**src/rtl/lfsr_pkg.sv**
```systemverilog
// Shared types and helpers for the LFSR timeout scheduler.
// Holds the FSM state encoding and the 4-bit maximal-length LFSR step function.
package lfsr_pkg;

  localparam int LFSR_W = 4;
  localparam logic [LFSR_W-1:0] LFSR_TERM    = 4'hF;
  localparam logic [LFSR_W-1:0] LFSR_ILLEGAL = 4'h0;

  typedef enum logic [1:0] {
    IDLE,
    LOAD,
    COUNT,
    DONE
  } state_t;

  // x^4 + x^3 + 1 Fibonacci form; all-zero is the lock-up state and is never entered.
  function automatic logic [LFSR_W-1:0] lfsr_next(input logic [LFSR_W-1:0] s);
    return {s[2:0], s[3] ^ s[2]};
  endfunction

endpackage

```
**src/rtl/lfsr_timer_sched_if.sv**
```systemverilog
// Request/grant/completion bundle between client FSMs and the LFSR timeout scheduler.
// Clients use the master view; the scheduler uses the slave view.
interface lfsr_timer_sched_if #(
  parameter int NUM_REQ = 4,
  parameter int ID_W    = $clog2(NUM_REQ)
);

  logic [NUM_REQ-1:0]   req;
  logic [4*NUM_REQ-1:0] req_seed;
  logic                 abort;
  logic [NUM_REQ-1:0]   gnt;
  logic [NUM_REQ-1:0]   done;
  logic                 err;
  logic                 busy;
  logic [ID_W-1:0]      cur_id;

  modport master (
    output req, req_seed, abort,
    input  gnt, done, err, busy, cur_id
  );

  modport slave (
    input  req, req_seed, abort,
    output gnt, done, err, busy, cur_id
  );

endinterface

```
**src/rtl/lfsr4_core.sv**
```systemverilog
// 4-bit LFSR register with synchronous reset to the terminal state.
// A load takes priority over a step in the same cycle.
module lfsr4_core
  import lfsr_pkg::*;
(
  input  logic              clk,
  input  logic              rst,
  input  logic              load,
  input  logic [LFSR_W-1:0] seed,
  input  logic              step,
  output logic [LFSR_W-1:0] q
);

  logic [LFSR_W-1:0] q_reg;

  always_ff @(posedge clk) begin
    if (rst) begin
      q_reg <= LFSR_TERM;
    end else if (load) begin
      q_reg <= seed;
    end else if (step) begin
      q_reg <= lfsr_next(q_reg);
    end
  end

  assign q = q_reg;

endmodule

```
**src/rtl/lfsr_timer_sched.sv**
```systemverilog
// Round-robin scheduler sharing one 4-bit LFSR terminal counter among NUM_REQ clients.
// A granted client's seed is loaded and stepped until 4'hF, then done is pulsed to it.
module lfsr_timer_sched
  import lfsr_pkg::*;
#(
  parameter int NUM_REQ = 4,
  parameter int ID_W    = $clog2(NUM_REQ)
) (
  input  logic clk,
  input  logic rst,
  lfsr_timer_sched_if.slave bus
);

  localparam logic [ID_W-1:0] LAST_ID = ID_W'(NUM_REQ - 1);

  state_t            state_reg, state_next;
  logic [ID_W-1:0]   id_reg, id_next;
  logic [LFSR_W-1:0] seed_reg, seed_next;
  logic [ID_W-1:0]   rr_ptr_reg, rr_ptr_next;
  logic [NUM_REQ-1:0] gnt_reg, gnt_next;
  logic [NUM_REQ-1:0] done_reg, done_next;
  logic              err_reg, err_next;
  logic              busy_reg, busy_next;
  logic [ID_W-1:0]   cur_id_reg, cur_id_next;

  logic              lfsr_load;
  logic              lfsr_step;
  logic [LFSR_W-1:0] lfsr_q;

  logic [LFSR_W-1:0] seed_arr [NUM_REQ];
  logic              pick_found;
  logic [ID_W-1:0]   pick_id;
  int                pick_idx;

  function automatic logic [ID_W-1:0] next_id(input logic [ID_W-1:0] i);
    return (i == LAST_ID) ? '0 : i + 1'b1;
  endfunction

  genvar gi;
  generate
    for (gi = 0; gi < NUM_REQ; gi++) begin : g_seed
      assign seed_arr[gi] = bus.req_seed[gi*LFSR_W +: LFSR_W];
    end
  endgenerate

  // First requester at or after rr_ptr, wrapping; the owner of the last job goes to the back.
  always_comb begin
    pick_found = 1'b0;
    pick_id    = '0;
    pick_idx   = 0;
    for (int i = 0; i < NUM_REQ; i++) begin
      pick_idx = int'(rr_ptr_reg) + i;
      if (pick_idx >= NUM_REQ) pick_idx = pick_idx - NUM_REQ;
      if (!pick_found && bus.req[ID_W'(pick_idx)]) begin
        pick_found = 1'b1;
        pick_id    = ID_W'(pick_idx);
      end
    end
  end

  lfsr4_core u_core (
    .clk  (clk),
    .rst  (rst),
    .load (lfsr_load),
    .seed (seed_reg),
    .step (lfsr_step),
    .q    (lfsr_q)
  );

  always_comb begin
    state_next  = state_reg;
    id_next     = id_reg;
    seed_next   = seed_reg;
    rr_ptr_next = rr_ptr_reg;
    gnt_next    = '0;
    done_next   = '0;
    err_next    = 1'b0;
    lfsr_load   = 1'b0;
    lfsr_step   = 1'b0;

    // Output pulses are set on the transition so they are high during the target state.
    unique case (state_reg)
      IDLE: begin
        if (pick_found) begin
          state_next        = LOAD;
          id_next           = pick_id;
          seed_next         = seed_arr[pick_id];
          gnt_next[pick_id] = 1'b1;
        end
      end
      LOAD: begin
        if (bus.abort) begin
          state_next  = IDLE;
          rr_ptr_next = next_id(id_reg);
        end else if (seed_reg == LFSR_ILLEGAL) begin
          // Zero would lock the LFSR, so it is reported instead of loaded.
          state_next       = DONE;
          done_next[id_reg] = 1'b1;
          err_next         = 1'b1;
        end else begin
          state_next = COUNT;
          lfsr_load  = 1'b1;
        end
      end
      COUNT: begin
        if (bus.abort) begin
          state_next  = IDLE;
          rr_ptr_next = next_id(id_reg);
        end else if (lfsr_q == LFSR_TERM) begin
          state_next        = DONE;
          done_next[id_reg] = 1'b1;
        end else begin
          lfsr_step = 1'b1;
        end
      end
      DONE: begin
        state_next  = IDLE;
        rr_ptr_next = next_id(id_reg);
      end
      default: state_next = IDLE;
    endcase

    busy_next   = (state_next != IDLE);
    cur_id_next = (state_next != IDLE) ? id_next : '0;
  end

  always_ff @(posedge clk) begin
    if (rst) begin
      state_reg  <= IDLE;
      id_reg     <= '0;
      seed_reg   <= '0;
      rr_ptr_reg <= '0;
      gnt_reg    <= '0;
      done_reg   <= '0;
      err_reg    <= 1'b0;
      busy_reg   <= 1'b0;
      cur_id_reg <= '0;
    end else begin
      state_reg  <= state_next;
      id_reg     <= id_next;
      seed_reg   <= seed_next;
      rr_ptr_reg <= rr_ptr_next;
      gnt_reg    <= gnt_next;
      done_reg   <= done_next;
      err_reg    <= err_next;
      busy_reg   <= busy_next;
      cur_id_reg <= cur_id_next;
    end
  end

  assign bus.gnt    = gnt_reg;
  assign bus.done   = done_reg;
  assign bus.err    = err_reg;
  assign bus.busy   = busy_reg;
  assign bus.cur_id = cur_id_reg;

endmodule

```
**src/flat_wrapper.sv**
```systemverilog
// flat-port wrapper written by rule: the top's interface ports become plain ports
module lfsr_timer_sched_flat import lfsr_pkg::*;
#(
  parameter int NUM_REQ = 4,
  parameter int ID_W    = $clog2(NUM_REQ)
)
  (clk, rst, bus_req, bus_req_seed, bus_abort, bus_gnt, bus_done, bus_err, bus_busy, bus_cur_id);
  lfsr_timer_sched_if #(.NUM_REQ(NUM_REQ), .ID_W(ID_W)) bus_i ();
  input  logic clk;
  input  logic rst;
  input wire logic [$bits(bus_i.req)-1:0] bus_req;
  input wire logic [$bits(bus_i.req_seed)-1:0] bus_req_seed;
  input wire logic [$bits(bus_i.abort)-1:0] bus_abort;
  output wire logic [$bits(bus_i.gnt)-1:0] bus_gnt;
  output wire logic [$bits(bus_i.done)-1:0] bus_done;
  output wire logic [$bits(bus_i.err)-1:0] bus_err;
  output wire logic [$bits(bus_i.busy)-1:0] bus_busy;
  output wire logic [$bits(bus_i.cur_id)-1:0] bus_cur_id;
  assign bus_i.req = bus_req;
  assign bus_i.req_seed = bus_req_seed;
  assign bus_i.abort = bus_abort;
  assign bus_gnt = bus_i.gnt;
  assign bus_done = bus_i.done;
  assign bus_err = bus_i.err;
  assign bus_busy = bus_i.busy;
  assign bus_cur_id = bus_i.cur_id;
  lfsr_timer_sched #(.NUM_REQ(NUM_REQ), .ID_W(ID_W)) u_core (.clk(clk), .rst(rst), .bus(bus_i));
endmodule
```
**config.mk**
```make
export PLATFORM = ihp-sg13g2
export DESIGN_NAME = lfsr_timer_sched_flat
export DESIGN_NICKNAME = d
export VERILOG_FILES = /design/src/rtl/lfsr_pkg.sv /design/src/rtl/lfsr_timer_sched_if.sv /design/src/rtl/lfsr4_core.sv /design/src/rtl/lfsr_timer_sched.sv /design/src/flat_wrapper.sv
export SDC_FILE = /design/constraint.sdc
export NUM_CORES = 1
export LEC_CHECK = 0
export ABC_AREA = 0
export BUFFER_PORTS_ARGS = -buffer_cell sg13g2_buf_2
export CORE_MARGIN = 35
export CORE_UTILIZATION = 30
export CTS_CLUSTER_DIAMETER = 120
export DETAILED_ROUTE_END_ITERATION = 8
export HOLD_SLACK_MARGIN = 0.12
export SYNTH_ARGS = -nofsm -noshare
export SYNTH_HDL_FRONTEND = slang
export SYNTH_SLANG_ARGS = --single-unit
export TNS_END_PERCENT = 30
```
**constraint.sdc**
```tcl
create_clock -name clk -period 1.3 [get_ports clk]
set_input_delay 0.065 -clock clk [delete_from_list [all_inputs] [get_ports clk]]
set_output_delay 0.065 -clock clk [all_outputs]
set_load 0.01 [all_outputs]
```
==> results of run 1 <==
==> path summary, 6_finish.rpt <==
check                           depth (start not counted)                         startpoint  slack, ps                              end
worst max-delay path                                    6  u_core.rr_ptr_reg[1]$_SDFFE_PP0P_        120  u_core.seed_reg[2]$_SDFFE_PP0P_
worst min-delay path                                    5                    bus_req_seed[7]        140  u_core.seed_reg[3]$_SDFFE_PP0P_
worst max register to register                          6  u_core.rr_ptr_reg[1]$_SDFFE_PP0P_        120  u_core.seed_reg[2]$_SDFFE_PP0P_
worst min register to register                          1        u_core.id_reg[1]$_SDFF_PP0_        340    u_core.bus.done[0]$_SDFF_PP0_
==> cell families after synthesis <==
group	count (synthesis)
XOR/XNOR	2
buffers and inverters	20
AO/OA/AOI/OAI	40
AND/OR/NAND/NOR	79
flip-flops	26
other	1
==> cells in the final DEF, fill, tap and decap left out <==
master and n:
inv_1 15, xnor2_1 1, nor4_2 1, dfrbpq_1 26, buf_2 36, and3_1 7, nand2_1 8, a221oi_1 6
or3_1 1, or4_1 1, a21o_1 2, nor4_1 3, a21oi_1 9, buf_4 5, nand3_1 12, xor2_1 1
nand4_1 1, or2_1 2, and2_1 14, inv_2 2, tiehi 26, nor2_1 12, nor2b_1 7, nand3b_1 4
o21ai_1 17, a22oi_1 6, dlygate4sd3_1 2, nand2b_1 4, buf_1 6, nor3_1 2
==> stage by stage <==
stage               area (sq um)  util, %  cells
floorplan                   2780        -    193
global placement            3110     38.6    230
detailed placement          3110     38.6    230
CTS                         3220     40.0    239
global route                3230     40.1    239
finish                      3230     40.1    239
==> worst max-delay path, cell delays in order, from the launching register on <==
cell	delay (ps)
dfrbpq_1	240
nor2b_1	100
a22oi_1	200
buf_2	180
nand3_1	100
a221oi_1	150
nand3b_1	100
==> power groups by stage <==
stage | logic (mW) | clock network [mW] | registers (mW)
after global routing | 0.366 | 0.359 | 1.23
after CTS | 0.327 | 0.331 | 1.22
after floorplan | 0.216 | 0 | 1.23
after global placement | 0.319 | 0 | 1.23
after detailed placement | 0.322 | 0 | 1.23
final | 0.325 | 0.313 | 1.22
==> layout make-up <==
class	count	area share [%]
sequential	26	39.5
multi-input combinational	121	37.0
timing repair buffer	44	12.5
tie	26	5.85
inverter	15	2.64
clock buffer	5	2.25
clock inverter	2	0.337
==> per-layer routing <==
layer	vias up	share of wire (%)	wire, um	track usage (%)
Metal5	-	0	0	0
Metal4	0	1.4	72	0
Metal3	20	54	2860	5.37
Metal2	550	44	2340	5.82
Metal1	724	-	-	-
==> what timing repair did <==
| action | CTS | global route |
|---|---|---|
| resized for setup | 0 | 1 |
| endpoints found under the setup margin | 0 | 3 |
| hold buffers | 2 | 0 |
| endpoints found under the hold margin | 3 | 0 |
==> run summary, run 1 <==
STA
* **Fin. Hold Viols** 0
* **post-layout minimum cycle time** 1180 ps
* **Period Utilization, post-route** 90.4%
* **Hold Slack** 142 ps
* **final-report setup violation count** 0
* **setup clock skew after layout** 5.35 ps
* **worst path setup slack after routing** 124 ps
* **slew of the pin with the lowest slew margin** 369 ps
* **max-fanout violation count** 0
* **RSZ-0062 raised after global routing** no
* **relative slew slack** 85.3%
* **aggregate negative setup slack** 0 ps
* **max-slew violations** 0
* **Max Clock Freq** 851 MHz

Worst setup path
* **maximum net fanout on the critical path** 8
* **CP arrival** 1260 ps
* **CP startpoint kind** register
* **critical path endpoint category** register
* **worst endpoint required time** 1380 ps
* **Critical Setup Path Class** reg -> reg

Floorplan
* **Die ar.** 26600 sq um
* **effective utilization at floorplan** 32.3%
* **count of pins on the block boundary** 35
* **Horiz. Die Dim** 163 um
* **Tapcell Cnt** 0
* **Core Region** 8050 sq um
* **floorplan die height** 163 um
* **number of core rows** 23

Synth
* **number of warnings printed during yosys synthesis** 1
* **number of distinct standard cells referenced by the synthesized netlist** 28
* **xor-xnor portion of the synthesized cell area** 1.12%
* **synthesized-area fraction occupied by ao, oa, aoi and oai cells** 15.9%
* **multiplexer share of the synthesized area** 0%
* **simple-gate share of the synthesized area** 28.8%
* **total standard cell area after synthesis** 2600 sq um
* **Commonest cells post-synth** dfrbpq_1, o21ai_1, and2_1, inv_1
* **top cell type's share of synthesized area** 49.0%
* **largest cells by area after synthesis** dfrbpq_1, o21ai_1, and2_1, nand3_1, and3_1
* **most frequent cell after synthesis** dfrbpq_1
* **Syn Inst Count** 168
* **mean post-synth cell area** 15.5 sq um
* **register area share after synthesis** 49.0%
* **dominant combinational cell family by area after synthesis** simple AND/OR/NAND/NOR gates
* **flip-flop cell with the highest count after synthesis** dfrbpq_1
* **register bit count reported by yosys** 26
* **cell accounting for the most synthesized area** dfrbpq_1

Clock tree
* **clock root buffer** buf_4
* **clock tree sinks** 26
* **latest clock arrival within the worst-skew pair** 200 ps
* **number of buffers on the longest clock path** 2
* **Post CTS Setup Buffer Count** 0
* **clock tree from TritonCTS** built
* **clock slew at the register clock pins of the worst setup and hold paths** 50 ps
* **total CTS buffers** 5
* **H-tree Lvls** 2

Global route
* **GRT Residual Overflow** 0
* **largest net degree at the start of global routing** 9
* **first-pass GRT wire length** 8230 um
* **overall routing resource usage** 2.79%
* **number of global-route vias before repair** 1394
* **initial antenna violation count** 0

Power
* **clock share of power** 16.9%
* **total chip power** 1.86 mW
* **P_leak** 316 nW
* **net switching fraction of the power** 20.9%
* **Worst IR Drop VDD** 2.90 mV
* **Int Pwr** 1.47 mW
* **Seq pwr share** 65.6%
* **Combinational Power Share** 17.5%
* **power density of the placed cells** 576 nW/um^2
* **net switching power of the design** 0.388 mW

Final layout
* **Antenna diodes** 0
* **total area of sequential cells** 1270 sq um
* **layout cell share with drive strength beyond 1** 18.4%
* **P&R area growth vs syn** 24.1%
* **count of fill cells added during filler insertion** 512
* **area used by multi-input combinational logic** 1190 sq um
* **Final nets** 262

Drt
* **Initial DRT Pass Iterations** 4
* **average routed wire per standard cell** 22.1 um
* **Avg Vias per Cell** 5.41
* **WL final** 5270 um
* **number of DRC violations after detailed-routing iteration 0** 66
* **Final ANT Viol Nets** 0
* **Vias** 1294
* **drc violations** 0

Outcome
* **result of the run** finished, final reports clean

Place
* **worst setup slack before clock tree synthesis** 102 ps
* **input/output buffers** 34
* **final weighted congestion in routability-driven placement** 0.539
* **post-detail-place hpwl** 4440 um

Run
* **# Max-Cap Violations** 0

Min path
* **path type of the worst min-delay path** in -> reg

Power figures use the tool's default switching activity.
==> run 2: changes to the inputs <==
--- a/config.mk
+++ b/config.mk
@@ -7,12 +7,15 @@
 export LEC_CHECK = 0
 export ABC_AREA = 0
 export BUFFER_PORTS_ARGS = -buffer_cell sg13g2_buf_2
+export CORE_ASPECT_RATIO = 2
 export CORE_MARGIN = 35
 export CORE_UTILIZATION = 30
 export CTS_CLUSTER_DIAMETER = 120
+export CTS_CLUSTER_SIZE = 7
 export DETAILED_ROUTE_END_ITERATION = 8
 export HOLD_SLACK_MARGIN = 0.12
 export SYNTH_ARGS = -nofsm -noshare
 export SYNTH_HDL_FRONTEND = slang
+export SYNTH_HIERARCHICAL = 1
 export SYNTH_SLANG_ARGS = --single-unit
 export TNS_END_PERCENT = 30
==> run summary, run 2 <==
Outcome
* **result of the run** finished, final reports clean, unchanged

Global route
* **number of global-route vias before repair** 1228, was 1394
* **overall routing resource usage** 2.89%, was 2.79%
* **first-pass GRT wire length** 8400 um, was 8230 um
* **GRT Residual Overflow** 0, unchanged
* **largest net degree at the start of global routing** 9, unchanged
* **initial antenna violation count** 0, unchanged

Power
* **power density of the placed cells** 587 nW/um^2, was 576 nW/um^2
* **Worst IR Drop VDD** 4.43 mV, was 2.90 mV
* **P_leak** 311 nW, was 316 nW

Drt
* **WL final** 5640 um, was 5270 um
* **Vias** 1263, was 1294
* **Final ANT Viol Nets** 0, unchanged
* **Initial DRT Pass Iterations** 5, was 4
* **drc violations** 0, unchanged
* **average routed wire per standard cell** 23.8 um, was 22.1 um
* **number of DRC violations after detailed-routing iteration 0** 52, was 66
* **Avg Vias per Cell** 5.33, was 5.41

Clock tree
* **total CTS buffers** 5, unchanged
* **number of buffers on the longest clock path** 2, unchanged
* **clock tree sinks** 26, unchanged
* **clock slew at the register clock pins of the worst setup and hold paths** 50 ps, about the same
* **clock root buffer** buf_4, unchanged
* **H-tree Lvls** 2, unchanged
* **latest clock arrival within the worst-skew pair** 190 ps, was 200 ps
* **clock tree from TritonCTS** built, unchanged

Floorplan
* **floorplan die height** 201 um, was 163 um
* **number of core rows** 33, was 23
* **Die ar.** 27300 sq um, was 26600 sq um
* **Tapcell Cnt** 0, unchanged
* **Horiz. Die Dim** 136 um, was 163 um
* **effective utilization at floorplan** 31.7%, was 32.3%
* **Core Region** 8140 sq um, was 8050 sq um
* **count of pins on the block boundary** 35, unchanged

Min path
* **worst hold stages** 5, unchanged
* **path type of the worst min-delay path** in -> reg, unchanged

Final layout
* **count of fill cells added during filler insertion** 567, was 512
* **final std cell area, no fill** 3230 sq um, about the same
* **Antenna diodes** 0, unchanged
* **total area of sequential cells** 1270 sq um, unchanged
* **Final nets** 260, was 262
* **layout cell share with drive strength beyond 1** 18.1%, was 18.4%
* **most frequent standard cell in the layout excluding fill and tap cells** buf_2, unchanged
* **P&R area growth vs syn** 25.2%, was 24.1%
* **area used by multi-input combinational logic** 1180 sq um, was 1190 sq um
* **highest-count cells in the layout ignoring fill and taps** buf_2, dfrbpq_1, tiehi, unchanged

STA
* **Period Utilization, post-route** 93.5%, was 90.4%
* **final-report setup violation count** 0, unchanged
* **Max Clock Freq** 822 MHz, was 851 MHz
* **Fin. Hold Viols** 0, unchanged
* **slew of the pin with the lowest slew margin** 449 ps, was 369 ps
* **max-fanout violation count** 0, unchanged
* **post-layout minimum cycle time** 1220 ps, was 1180 ps
* **relative slew slack** 82.1%, was 85.3%
* **Hold Slack** 154 ps, was 142 ps
* **max-slew violations** 0, unchanged
* **setup clock skew after layout** 5.93 ps, was 5.35 ps

Synth
* **Commonest cells post-synth** dfrbpq_1, o21ai_1, nand2b_1, inv_1, was dfrbpq_1, o21ai_1, and2_1, inv_1
* **cell accounting for the most synthesized area** dfrbpq_1, unchanged
* **register area share after synthesis** 49.3%, was 49.0%
* **mean post-synth cell area** 15.8 sq um, was 15.5 sq um
* **Syn Inst Count** 163, was 168
* **largest cells by area after synthesis** dfrbpq_1, o21ai_1, nand2b_1, a221oi_1, nand3b_1, was dfrbpq_1, o21ai_1, and2_1, nand3_1, and3_1
* **number of warnings printed during yosys synthesis** 5, was 1
* **number of distinct standard cells referenced by the synthesized netlist** 27, was 28
* **top cell type's share of synthesized area** 49.3%, was 49.0%
* **flip-flop cell with the highest count after synthesis** dfrbpq_1, unchanged
* **total standard cell area after synthesis** 2580 sq um, was 2600 sq um
* **most frequent cell after synthesis** dfrbpq_1, unchanged
* **register bit count reported by yosys** 26, unchanged

Worst setup path
* **Critical Setup Path Class** reg -> reg, unchanged
* **delay of the slowest cell on the worst path** 340 ps, was 240 ps
* **CP dominant cell by count** a221oi_1
* **critical path endpoint category** register, unchanged
* **Register-to-Register Path Depth** 5, was 6
* **worst endpoint required time** 1370 ps, was 1380 ps
* **worst-path cell with the longest stage delay** a221oi_1, was dfrbpq_1
* **maximum net fanout on the critical path** 8, unchanged
* **CP arrival** 1290 ps, was 1260 ps
* **cells traversed along the worst timing path** nand2_1, a221oi_1, o21ai_1, a221oi_1, nand3b_1, was nor2b_1, a22oi_1, buf_2, nand3_1, a221oi_1, nand3b_1
* **CP startpoint kind** register, unchanged

Place
* **post-detail-place hpwl** 4680 um, was 4440 um
* **instance area at placement** 3090 sq um, was 3110 sq um
* **input/output buffers** 34, unchanged
* **final weighted congestion in routability-driven placement** 0.521, was 0.539

Run
* **# Max-Cap Violations** 0, unchanged

[run 2: layout make-up]
type	count	share of cell area, %
Inverter	12	2.08
Sequential cell	26	39.4
Clock buffer	5	2.25
Multi-Input combinational cell	118	36.7
Clock inverter	2	0.337
Timing Repair Buffer	48	13.4
Tie cell	26	5.84
[run 2: path summary, 6_finish.rpt]
kind                                      from                               to  slack (ps)
max          u_core/rr_ptr_reg[1]$_SDFFE_PP0P_  u_core/seed_reg[1]$_SDFFE_PP0P_          80
min                            bus_req_seed[6]  u_core/seed_reg[2]$_SDFFE_PP0P_         150
max reg2reg  u_core/rr_ptr_reg[1]$_SDFFE_PP0P_  u_core/seed_reg[1]$_SDFFE_PP0P_          80
min reg2reg        u_core/id_reg[1]$_SDFF_PP0_    u_core/bus.done[1]$_SDFF_PP0_         340
[run 2: metrics by stage]
| stage | TNS [ps] | std cells | power (mW) | worst slack, ps | util, % |
|---|---|---|---|---|---|
| after detailed placement | 0 | 225 | 1.58 | 111 | 38.0 |
| after CTS | 0 | 234 | 1.91 | 85.7 | 39.4 |
| after floorplan | 0 | 187 | 1.47 | 251 | - |
| final | 0 | 237 | 1.90 | 84.1 | 39.7 |
| after global placement | 0 | 225 | 1.58 | 135 | 38.0 |
| after global routing | -6.08 | 237 | 1.99 | -6.08 | 39.7 |
[run 2: per-layer routing]
layer / part of all wire (%) / GRT usage, % / up-vias / routed length, um
Metal4: 1.9 / 0 / 0 / 107
Metal3: 37 / 3.67 / 25 / 2080
Metal2: 61 / 8.41 / 530 / 3460
Metal5: 0 / 0 / - / 0
Metal1: - / - / 708 / -
[run 2: repair_timing]
action,4_1_cts,5_1_grt
gates resized for setup,0,1
setup endpoints to repair,0,2
endpoints found under the hold margin,5,0
setup buffers,0,3
hold buffers,2,0
[run 2: power by group]
| part | switching, mW | total, mW | internal, mW |
|---|---|---|---|
| Clock | 0.171 | 0.318 | 0.147 |
| Sequential | 0.0451 | 1.23 | 1.19 |
| Combinational | 0.182 | 0.345 | 0.163 |
| Total | 0.398 | 1.90 | 1.50 |
[run 2: cell families (layout without fill, tap and decap cells)]
logic type / after synthesis / after routing / share of synthesized area (%)
and+or+nand+nor: 78 / 78 / 28.6
AOI/OAI and AO/OA: 35 / 35 / 14.1
DFF: 26 / 26 / 49.3
buffers and inverters: 17 / 67 / 4.22
muxes: 3 / 3 / 2.11
other: 2 / 26 / 0.562
xor gates and xnor gates: 2 / 2 / 1.12
[run 2: critical path, delay by kind of cell, from the launching register on]
family | cells | cell delay (ps)
flops | 1 | 260
compound gates | 3 | 650
simple gates | 2 | 180
